==> src/rtl/prio_pkg.sv <==
// Shared definitions for the prio_enc_arb block: mode encodings and the
// index-width helper used by the arbiter and its priority encoder.
package prio_pkg;

  localparam logic MODE_FIXED = 1'b0;
  localparam logic MODE_RR    = 1'b1;

  // Index width for an N-entry vector; a single source still needs one bit.
  function automatic int idx_w(input int n);
    return (n > 1) ? $clog2(n) : 1;
  endfunction

endpackage

==> src/rtl/prio_enc_n.sv <==
// Combinational wrap-around priority encoder.
// Search order starts at start-1 and walks downwards, wrapping modulo N, so
// start = 0 gives the plain "highest index wins" order.
module prio_enc_n
  import prio_pkg::*;
#(
  parameter int N = 8,
  localparam int W = idx_w(N)
) (
  input  logic [N-1:0] vec,
  input  logic [W-1:0] start,
  output logic [W-1:0] idx,
  output logic         found
);

  if (N == 1) begin : g_single
    // One source: the index is always 0, only the found flag carries information.
    always_comb begin
      idx   = '0;
      found = vec[0];
    end
  end else begin : g_multi
    int          pos;
    logic [W-1:0] pos_w;

    // Walk the search order from its far end so the earliest candidate is assigned last and wins.
    always_comb begin
      idx   = '0;
      found = 1'b0;
      pos   = 0;
      pos_w = '0;
      for (int k = N; k >= 1; k--) begin
        pos   = (int'(start) + N - k) % N;
        pos_w = W'(pos);
        if (vec[pos_w]) begin
          idx   = pos_w;
          found = 1'b1;
        end
      end
    end
  end

endmodule

==> src/rtl/prio_enc_arb.sv <==
// Registered priority/round-robin arbiter for single-cycle request events.
// Requests are latched into a pending vector; one pending index at a time is
// offered on a valid/ready output and cleared when the consumer accepts it.
// Optional build macro PRIO_MASK_EN adds a mask input that hides pending
// sources from selection without stopping them from latching.
module prio_enc_arb
  import prio_pkg::*;
#(
  parameter int N = 8,
  localparam int W = idx_w(N)
) (
  input  logic         clk,
  input  logic         rst_n,
  input  logic [N-1:0] req,
  input  logic         rr_mode,
  output logic         out_valid,
  input  logic         out_ready,
  output logic [W-1:0] out_idx,
  output logic [N-1:0] pend,
  output logic         overrun
`ifdef PRIO_MASK_EN
  ,
  input  logic [N-1:0] mask
`endif
);

  logic         accept;
  logic         load;
  logic [N-1:0] clear_mask;
  logic [N-1:0] pend_eff;
  logic [N-1:0] elig;
  logic [W-1:0] ptr;
  logic [W-1:0] start;
  logic [W-1:0] sel_idx;
  logic         sel_found;

  assign accept = out_valid & out_ready;
  assign load   = ~out_valid | accept;

  // One-hot of the index being accepted this cycle (all zero when no accept).
  always_comb begin
    clear_mask = '0;
    for (int i = 0; i < N; i++) begin
      if (accept && (out_idx == W'(i))) clear_mask[i] = 1'b1;
    end
  end

  assign pend_eff = pend & ~clear_mask;

`ifdef PRIO_MASK_EN
  assign elig = pend_eff & ~mask;
`else
  assign elig = pend_eff;
`endif

  // Fixed mode searches from 0, i.e. highest index first; round-robin from the last accepted index.
  assign start = (rr_mode == MODE_RR) ? ptr : '0;

  prio_enc_n #(.N(N)) u_enc (
    .vec   (elig),
    .start (start),
    .idx   (sel_idx),
    .found (sel_found)
  );

  // Pending vector, overrun pulse and round-robin pointer; a new request beats a same-cycle clear.
  always_ff @(posedge clk or negedge rst_n) begin
    if (!rst_n) begin
      pend    <= '0;
      overrun <= 1'b0;
      ptr     <= '0;
    end else begin
      pend    <= pend_eff | req;
      overrun <= |(req & pend & ~clear_mask);
      if (accept) ptr <= out_idx;
    end
  end

  // Output register: reload only when empty or on accept so an offered index is never retracted.
  always_ff @(posedge clk or negedge rst_n) begin
    if (!rst_n) begin
      out_valid <= 1'b0;
      out_idx   <= '0;
    end else if (load) begin
      out_valid <= sel_found;
      if (sel_found) out_idx <= sel_idx;
    end
  end

endmodule
==> config.mk <==
export PLATFORM = ihp-sg13g2
export DESIGN_NAME = prio_enc_arb
export DESIGN_NICKNAME = d
export VERILOG_FILES = /design/src/rtl/prio_pkg.sv /design/src/rtl/prio_enc_n.sv /design/src/rtl/prio_enc_arb.sv
export SDC_FILE = /design/constraint.sdc
export NUM_CORES = 1
export LEC_CHECK = 0
export ABC_AREA = 0
export BUFFER_PORTS_ARGS = -buffer_cell sg13g2_buf_2
export CORE_UTILIZATION = 35
export CTS_CLUSTER_DIAMETER = 50
export DETAILED_ROUTE_END_ITERATION = 16
export PLACE_DENSITY = 0.63
export SYNTH_ARGS = -nofsm -noshare
export SYNTH_HDL_FRONTEND = slang
export SYNTH_SLANG_ARGS = --single-unit
==> constraint.sdc <==
create_clock -name clk -period 4 [get_ports clk]
set_input_delay 0.6 -clock clk [delete_from_list [all_inputs] [get_ports clk]]
set_output_delay 0.6 -clock clk [all_outputs]
set_load 0.05 [all_outputs]
# Yosys cells after proc, flatten, opt, wreduce, memory -nomap -nowiden

Cells that the tools add are included.

$add $sub $neg: 9
Order comparisons: 8
Equal/unequal tests: 7
Multiplexer cells: 41
Bitwise logic cells: 8
Reduce and logical (&&, ||, !) cells: 11

Operator list:

| cell                | number |
|---|---|
| $lt 3x4->1 const B  | 8 |
| $mux 3              | 9 |
| $and 8x8->8         | 3 |
| $bmux 1 s3          | 8 |
| $mux 1              | 24 |
| $eq 3x3->1 const B  | 4 |
| $sub 3x3->3 const B | 4 |
| $logic_and 1x1->1   | 8 |
| $not 8->8           | 1 |
| $or 8x8->8          | 1 |
| $reduce_or 8->1     | 1 |
| $eq 3x2->1 const B  | 2 |
| $sub 3x1->3 const B | 2 |
| $sub 3x2->3 const B | 2 |
| $add 3x1->3 const B | 1 |
| $eq 3x1->1 const B  | 1 |
| $logic_not 3->1     | 1 |
| $reduce_and 2->1    | 1 |
| $and 1x1->1         | 1 |
| $not 1->1           | 1 |
| $or 1x1->1          | 1 |

Register bits after elaboration: 16
Input port bits: 12
Output and inout port bits: 13
Word-level logic and storage cells: 89

# Longest topological paths before layout

Gate-level depths: netlist of run 1.

Word-level depth: 16
Gate-level depth with buffers: 11
Depth with buffers taken out: 9

# By module

A second synthesis of run 1 with hierarchy kept.

Cells, all modules: 231
Area total of the unflattened synthesis: 3169.5 µm²

Modules (own cells, without submodules):

| module       | instances | cells an instance | area each (µm²) | seq. area each (µm²) |
|---|---|---|---|---|
| prio_enc_n   | 1         | 158               | 1836.0          | 0.0 |
| prio_enc_arb | 1         | 73                | 1333.5          | 783.8 |

# Least setup slack after synthesis of run 1

Ideal clock, no wire load.

Path kind: input to register
From: in out_ready
To: reg out_idx[1]
Setup time: 0.123 ns
Data arrival time: 1.893 ns
Required time: 3.877 ns
Path slack: 1.984 ns
Stages on the path: 9
Buffers on the path: 0
Cells stage by stage: nand3b_1 > o21ai_1 > mux4_1 > a21oi_1 > or4_1 > mux2_1 > mux2_1 > a21oi_1 > o21ai_1

Cells in the longest elaborated chain, start to end: 16
Elaborated cells on any way between the ends: 53
Those cells by class: 40 x mux; 4 x bitwise; 9 x reduce/logical

Ends and longest elaborated chain:

| what                              | RTL line           | text |
|---|---|---|
| start: declaration                | prio_enc_arb.sv:17 | `input logic out_ready,` |
| $and 1x1->1 (*)                   | prio_enc_arb.sv:37 | `assign accept = out_valid & out_ready;` |
| $logic_and 1x1->1                 | prio_enc_arb.sv:44 | `if (accept && (out_idx == W'(i))) clear_mask[i] = 1'b1;` |
| $mux 1                            | prio_enc_arb.sv:44 |  |
| $not 8->8                         | prio_enc_arb.sv:48 | `assign pend_eff = pend & ~clear_mask;` |
| $and 8x8->8                       | prio_enc_arb.sv:48 |  |
| $bmux 1 s3                        | prio_enc_n.sv:35   | `if (vec[pos_w]) begin` |
| $mux 1 (implied by the code)      | prio_enc_n.sv:35   |  |
| $mux 1 (8 in a row)               | prio_enc_n.sv:35   |  |
| $reduce_and 2->1 (no source line) | n/a                |  |
| end signal: assignment            | prio_enc_arb.sv:86 | `if (sel_found) out_idx <= sel_idx;` |
| end: declaration                  | prio_enc_arb.sv:18 | `output logic [W-1:0] out_idx,` |

Mark *: on every way between the ends. The rest lies on a longest branch, timed or not. The select of a mux whose other input is x is not followed.
A chain may end at the register's enable or synchronous reset.

# Final worst setup path of run 1

From: in out_ready
To: reg out_idx[0]

The elaborated chain is that of the path after synthesis.

==> impl_metrics.env, run 1 <==
export IMPL_status="complete, no violations"
export IMPL_cp_start_kind="primary input"
export IMPL_clock_skew_ns=0.00191
export IMPL_clkSinkCount=16
export IMPL_initial_core_util_pct=37.3
export IMPL_path_clk_slew_ns=0.04
export IMPL_cts_buffers=5
export IMPL_grt_pass1_wl_mm=9.02
export IMPL_clk_latency_ns=0.18
export IMPL_min_to="out_idx[2]$_DFFE_PN0P_"
export IMPL_synth_cell_type_count=30
export IMPL_core_area_mm2=0.00730
export IMPL_num_rows=22
export IMPL_ios=25
export IMPL_htree_levels=2
export IMPL_layout_drive_gt1_share_pct=15.2
export IMPL_yosysSeqAreaShare_pct=28.7
export IMPL_wl_per_cell_um=25.7
export IMPL_worstPathRequired_ns=4.05
export IMPL_endpoint_kind="flop"
export IMPL_tritoncts="built"
export IMPL_synth_seq_cells=16
export IMPL_drtAntennaViolNets=0
export IMPL_hp_start="out_idx[2]$_DFFE_PN0P_"
export IMPL_setup_tns_ns=0
export IMPL_rsz0062_at_grt="no"
export IMPL_reg2reg_depth=9
export IMPL_relSlewSlack_pct=84.9
export IMPL_timing_fmax_mhz=437
export IMPL_tap_cells=0
export IMPL_clockBufferDepth=2
export IMPL_fillCellCount=480
export IMPL_diodes=0
export IMPL_grtUsageTotal_pct=5.14
export IMPL_drc=0
export IMPL_io_buffer_count=24
export IMPL_r2r_end="out_idx[0]$_DFFE_PN0P_"
export IMPL_avgSynthCellArea_um2=14.7
export IMPL_dieWidth_um=123
export IMPL_nNetsFinal=231
export IMPL_antenna_found_initial=0
export IMPL_maxCapViolations=0
export IMPL_die_area_mm2=0.0152
export IMPL_hold_slack_ns=0.346
export IMPL_setup_viol=0
export IMPL_drt_pass1_iter_count=4
export IMPL_postCtsSetupBuffers=0
export IMPL_powerDensity_mw_per_mm2=271
export IMPL_p_leak_nw=284
export IMPL_max_stage_delay_ns=0.38
export IMPL_place_congestion=0.493
export IMPL_synthCells=185
export IMPL_power_w=0.000804
export IMPL_die_y_um=123
export IMPL_hp_class="flop to flop"
export IMPL_cp_max_fo=7
export IMPL_yosys_warnings=1
export IMPL_dp_final_hpwl_mm=4.64
export IMPL_viasPerCell=6.71
export IMPL_vias=1455
export IMPL_routed_wirelength_mm=5.59
export IMPL_min_path_cells=2
export IMPL_drt_iter0_drc=104
export IMPL_period_share_pct=57.2
export IMPL_grt_pass1_vias=1458
export IMPL_area_delta_synth_final_pct=8.85
export IMPL_cts_resized=0
export IMPL_syn_area_mm2=0.00273
export IMPL_arrival_ns=2.34
export IMPL_worstPathCellList="buf_2 -> nand3b_1 -> o21ai_1 -> mux4_1 -> a21oi_1 -> or4_1 -> o21ai_1 -> a21oi_1 -> mux2_1 -> a22oi_1"
export IMPL_post_route_min_period_ns=2.29
export IMPL_worstMarginPinSlew_ns=0.377
export IMPL_hold_viol=0
export IMPL_syn_nets=197
export IMPL_grt_remaining_overflow=0
export IMPL_cts_hold_fix_buffers=0
export IMPL_drv_fanout=0
export IMPL_slew_viol_final=0
export IMPL_timing_rr_start="out_valid$_DFFE_PN0P_"
export IMPL_ir_drop_mv=2.46
export IMPL_worst_path_max_delay_cell="o21ai_1"
export IMPL_cts_root_buf="buf_4"
export IMPL_reg2reg_slack_ns=1.95
export IMPL_grt_max_degree=9
export IMPL_path_class="primary input to flop"
synthesized netlist by cell type:
cell type / count / share of area (%)
buf_8: 3 / 2.6
nor4_1: 1 / 0.40
inv_1: 13 / 2.6
dfrbpq_1: 16 / 29
nand4_1: 2 / 0.80
nand2b_1: 15 / 5.0
or2_1: 3 / 1.0
nand3_1: 5 / 1.7
and3_1: 2 / 0.93
mux2_2: 2 / 1.5
nand2_1: 20 / 5.3
buf_1: 2 / 0.53
mux2_1: 8 / 5.3
and4_1: 1 / 0.53
o21ai_1: 15 / 5.0
a221oi_1: 4 / 2.1
or2_2: 2 / 0.80
buf_4: 3 / 1.6
nor2_1: 13 / 3.5
a21o_1: 4 / 1.9
xnor2_1: 2 / 1.1
nand3b_1: 2 / 0.93
and2_1: 5 / 1.7
nor3_1: 4 / 1.3
a22oi_1: 7 / 2.8
xor2_1: 2 / 1.1
nor2b_1: 5 / 1.7
a21oi_1: 14 / 4.7
or4_1: 1 / 0.53
mux4_1: 9 / 13
report_power, final:
part           switching [W]  internal, W
clock              0.0000338    0.0000457
sequential         0.0000272     0.000247
combinational       0.000247     0.000203
worst max-delay path: cells and delay by family:
kind | cells | cell delay [ns]
and+or+nand+nor | 2 | 0.44
buffers and inverters | 1 | 0.08
AOI/OAI and AO/OA | 5 | 0.74
muxes | 2 | 0.49
per-stage QoR:
step	cells	area, um^2	worst slack (ns)	util, %
after global routing	217	2970	1.57	40.6
after global placement	212	2900	1.53	39.6
after floorplan	185	2730	1.98	-
final	217	2970	1.71	40.6
after CTS	217	2970	1.74	40.6
after detailed placement	212	2900	1.54	39.6
registers in the layout, indices dropped and copies added, names as in the netlist:
name / flops
ptr: 3
overrun: 1
pend: 8
out_valid: 1
out_idx: 3
area by class of cell:
type	count	area [um^2]	area share (%)
Multi-Input combinational cell	148	1740	58.7
Sequential cell	16	784	26.4
Timing Repair Buffer	35	298	10.0
Clock buffer	5	72.6	2.44
Inverter	13	70.8	2.38
logic make-up after synthesis:
kind of cell | after synthesis | share of synthesized area [%]
xor+xnor | 4 | 2.13
flops | 16 | 28.7
compound gates | 44 | 16.4
simple gates | 81 | 26.0
buf+inv | 21 | 7.32
mux | 19 | 19.4
cell usage in the layout (no fill, tap or decap), types with 5 or more instances in the layout:
master	instances
dfrbpq_1	16
inv_1	13
o21ai_1	15
mux2_1	8
a21oi_1	14
buf_1	11
nand2_1	20
nand3_1	5
a22oi_1	7
buf_4	5
and2_1	5
nor2_1	13
buf_2	24
mux4_1	9
nor2b_1	5
nand2b_1	15
worst max path at each step:
| stage | start | end | cells past startpoint |
|---|---|---|---|
| after global placement | out_ready | out_idx[0]$_DFFE_PN0P_ | 10 |
| after global routing | out_ready | out_idx[0]$_DFFE_PN0P_ | 10 |
| final | out_ready | out_idx[0]$_DFFE_PN0P_ | 10 |
| after CTS | out_ready | out_idx[0]$_DFFE_PN0P_ | 10 |
| after detailed placement | out_ready | out_idx[0]$_DFFE_PN0P_ | 10 |
| after floorplan | out_ready | out_idx[1]$_DFFE_PN0P_ | 9 |
routing by layer:
metal | global-route usage (%) | vias up | part of all wire (%) | wire length [um]
Metal4 | 0.0306 | 0 | 3.8 | 214
Metal1 | - | 748 | - | -
Metal5 | 0 | - | 0 | 0
Metal2 | 12.4 | 664 | 49 | 2750
Metal3 | 8.60 | 43 | 47 | 2620
(Power assumes the default switching activity.)
==> inputs of run 2 (changes only) <==
==> constraint.sdc (replaced) <==
create_clock -name clk -period 2.2 [get_ports clk]
set_input_delay 0.33 -clock clk [delete_from_list [all_inputs] [get_ports clk]]
set_output_delay 0.33 -clock clk [all_outputs]
set_load 0.05 [all_outputs]
==> run 2 against run 1 <==
Against the previous run:
- clock-buffer cell count unchanged
- utilization up 0.72 points
- clock skew about the same
- critical endpoint is now out_idx[1]$_DFFE_PN0P_
- largest cell class unchanged
==> impl_metrics.env, run 2 (synthesized netlist as in run 1, its figures left out) <==
export IMPL_ir_drop_mv=5.42
export IMPL_hold_viol=0
export IMPL_setup_viol=0
export IMPL_cts_buffers=5
export IMPL_clk_latency_ns=0.18
export IMPL_antenna_found_initial=0
export IMPL_powerDensity_mw_per_mm2=490
export IMPL_power_w=0.00148
export IMPL_die_y_um=123
export IMPL_final_cells=224
export IMPL_htree_levels=2
export IMPL_combPwrFrac_pct=56.5
export IMPL_clkSinkCount=16
export IMPL_slew_viol_final=0
export IMPL_dp_final_hpwl_mm=4.76
export IMPL_wl_per_cell_um=26.1
export IMPL_nNetsFinal=238
export IMPL_cts_resized=0
export IMPL_mostFrequentLayoutCells="buf_2 (25), nand2_1 (20), buf_1 (17)"
export IMPL_cp_max_fo=6
export IMPL_period_share_pct=88.6
export IMPL_seqCellArea_um2=784
export IMPL_dieWidth_um=123
export IMPL_place_congestion=0.501
export IMPL_grtUsageTotal_pct=5.24
export IMPL_vias=1466
export IMPL_drtAntennaViolNets=0
export IMPL_clockPowerShare_pct=9.9
export IMPL_cts_hold_fix_buffers=0
export IMPL_swShare_pct=38.7
export IMPL_postCtsSetupBuffers=0
export IMPL_clock_skew_ns=0.00177
export IMPL_post_route_min_period_ns=1.95
export IMPL_status="complete, no violations"
export IMPL_drv_fanout=0
export IMPL_placedCellCount=219
export IMPL_layout_drive_gt1_share_pct=15.2
export IMPL_ios=25
export IMPL_cellInternalPower_w=0.000907
export IMPL_drt_pass1_iter_count=4
export IMPL_core_area_mm2=0.00730
export IMPL_timing_fmax_mhz=513
export IMPL_relSlewSlack_pct=87.7
export IMPL_arrival_ns=2.00
export IMPL_endpoint_kind="flop"
export IMPL_p_leak_nw=278
export IMPL_setup_tns_ns=0
export IMPL_num_rows=22
export IMPL_fillCellCount=486
export IMPL_worstPathRequired_ns=2.25
export IMPL_largest_reg_flops=8
export IMPL_maxCapViolations=0
export IMPL_final_cell_area_mm2=0.00302
export IMPL_dpl_instance_area_mm2=0.00295
export IMPL_io_buffer_count=24
export IMPL_tritoncts="built"
export IMPL_rsz0062_at_grt="no"
export IMPL_hp_class="primary input to flop"
export IMPL_initial_core_util_pct=37.3
export IMPL_final_util_pct=41.4
export IMPL_p_switching_w=0.000574
export IMPL_drt_iter0_drc=41
export IMPL_diodes=0
export IMPL_grt_pass1_vias=1505
export IMPL_final_common_cell="buf_2"
export IMPL_clockBufferDepth=2
export IMPL_cp_start_kind="flop"
export IMPL_top_register="pend"
export IMPL_worstMarginPinSlew_ns=0.308
export IMPL_viasPerCell=6.54
export IMPL_path_clk_slew_ns=0.04
export IMPL_grt_max_degree=9
export IMPL_top_regs="pend (8), out_idx (3), ptr (3)"
export IMPL_grt_remaining_overflow=0
export IMPL_power_frac_seq_pct=33.6
export IMPL_die_area_mm2=0.0152
export IMPL_tap_cells=0
export IMPL_cts_root_buf="buf_4"
export IMPL_grt_pass1_wl_mm=9.29
export IMPL_area_delta_synth_final_pct=10.8
export IMPL_routed_wirelength_mm=5.84
export IMPL_multi_input_area_mm2=0.00174
export IMPL_path_class="flop to flop"
export IMPL_drc=0
## run 2: changes by cell type in the layout (fill, tap and decap cells not counted)
| cell | before | now |
|---|---|---|
| buf_2 | 24 | 25 |
| buf_1 | 11 | 17 |
## run 2: metrics by stage
stage	hold WS, ns	setup slack (ns)
3_5_place_dp	0.326	0.143
4_1_cts	0.306	0.279
5_1_grt	0.304	0.108
3_3_place_gp	0.324	0.166
6_report	0.311	0.251
2_1_floorplan	0.330	0.374
## run 2: final cells by class
type,count,share of cell area (%)
multi-input combinational,148,57.7
sequential,16,25.9
inverter,13,2.34
timing repair buffer,42,11.6
clock buffer,5,2.40
## run 2: worst paths after layout
check                                         end                   from  slack, ns  cells after the start
min in group asynchronous       pend[1]$_DFF_PN0_                  rst_n       0.34                      1
max reg2reg                out_idx[1]$_DFFE_PN0P_  out_valid$_DFFE_PN0P_       0.25                      9
min reg2reg                    ptr[2]$_DFFE_PN0P_     ptr[2]$_DFFE_PN0P_       0.35                      1
min                             pend[7]$_DFF_PN0_                 req[7]       0.31                      2
max in group asynchronous  out_idx[1]$_DFFE_PN0P_                  rst_n       1.34                      3
max                        out_idx[1]$_DFFE_PN0P_  out_valid$_DFFE_PN0P_       0.25                      9
## run 2: metal layers
metal	GRT usage [%]	routed length [um]	up-vias
Metal5	0	0	-
Metal4	0	107	0
Metal3	9.11	2760	35
Metal2	12.2	2970	674
Metal1	-	-	757
## run 2: worst max-delay path, stage by stage (launching register included)
cell      delay [ns]
dfrbpq_1        0.24
nand3b_1        0.23
o21ai_1         0.33
mux2_1          0.20
nand4_1         0.20
nor2b_1         0.09
and4_1          0.17
nand2b_1        0.14
mux2_1          0.19
o21ai_1         0.04
## run 2: power by group through the flow
stage	clock, W	combinational, W	sequential, W
floorplan	0	0.000606	0.000558
global placement	0	0.000823	0.000502
detailed placement	0	0.000828	0.000502
CTS	0.000151	0.000830	0.000499
global route	0.000161	0.000908	0.000505
finish	0.000147	0.000836	0.000498
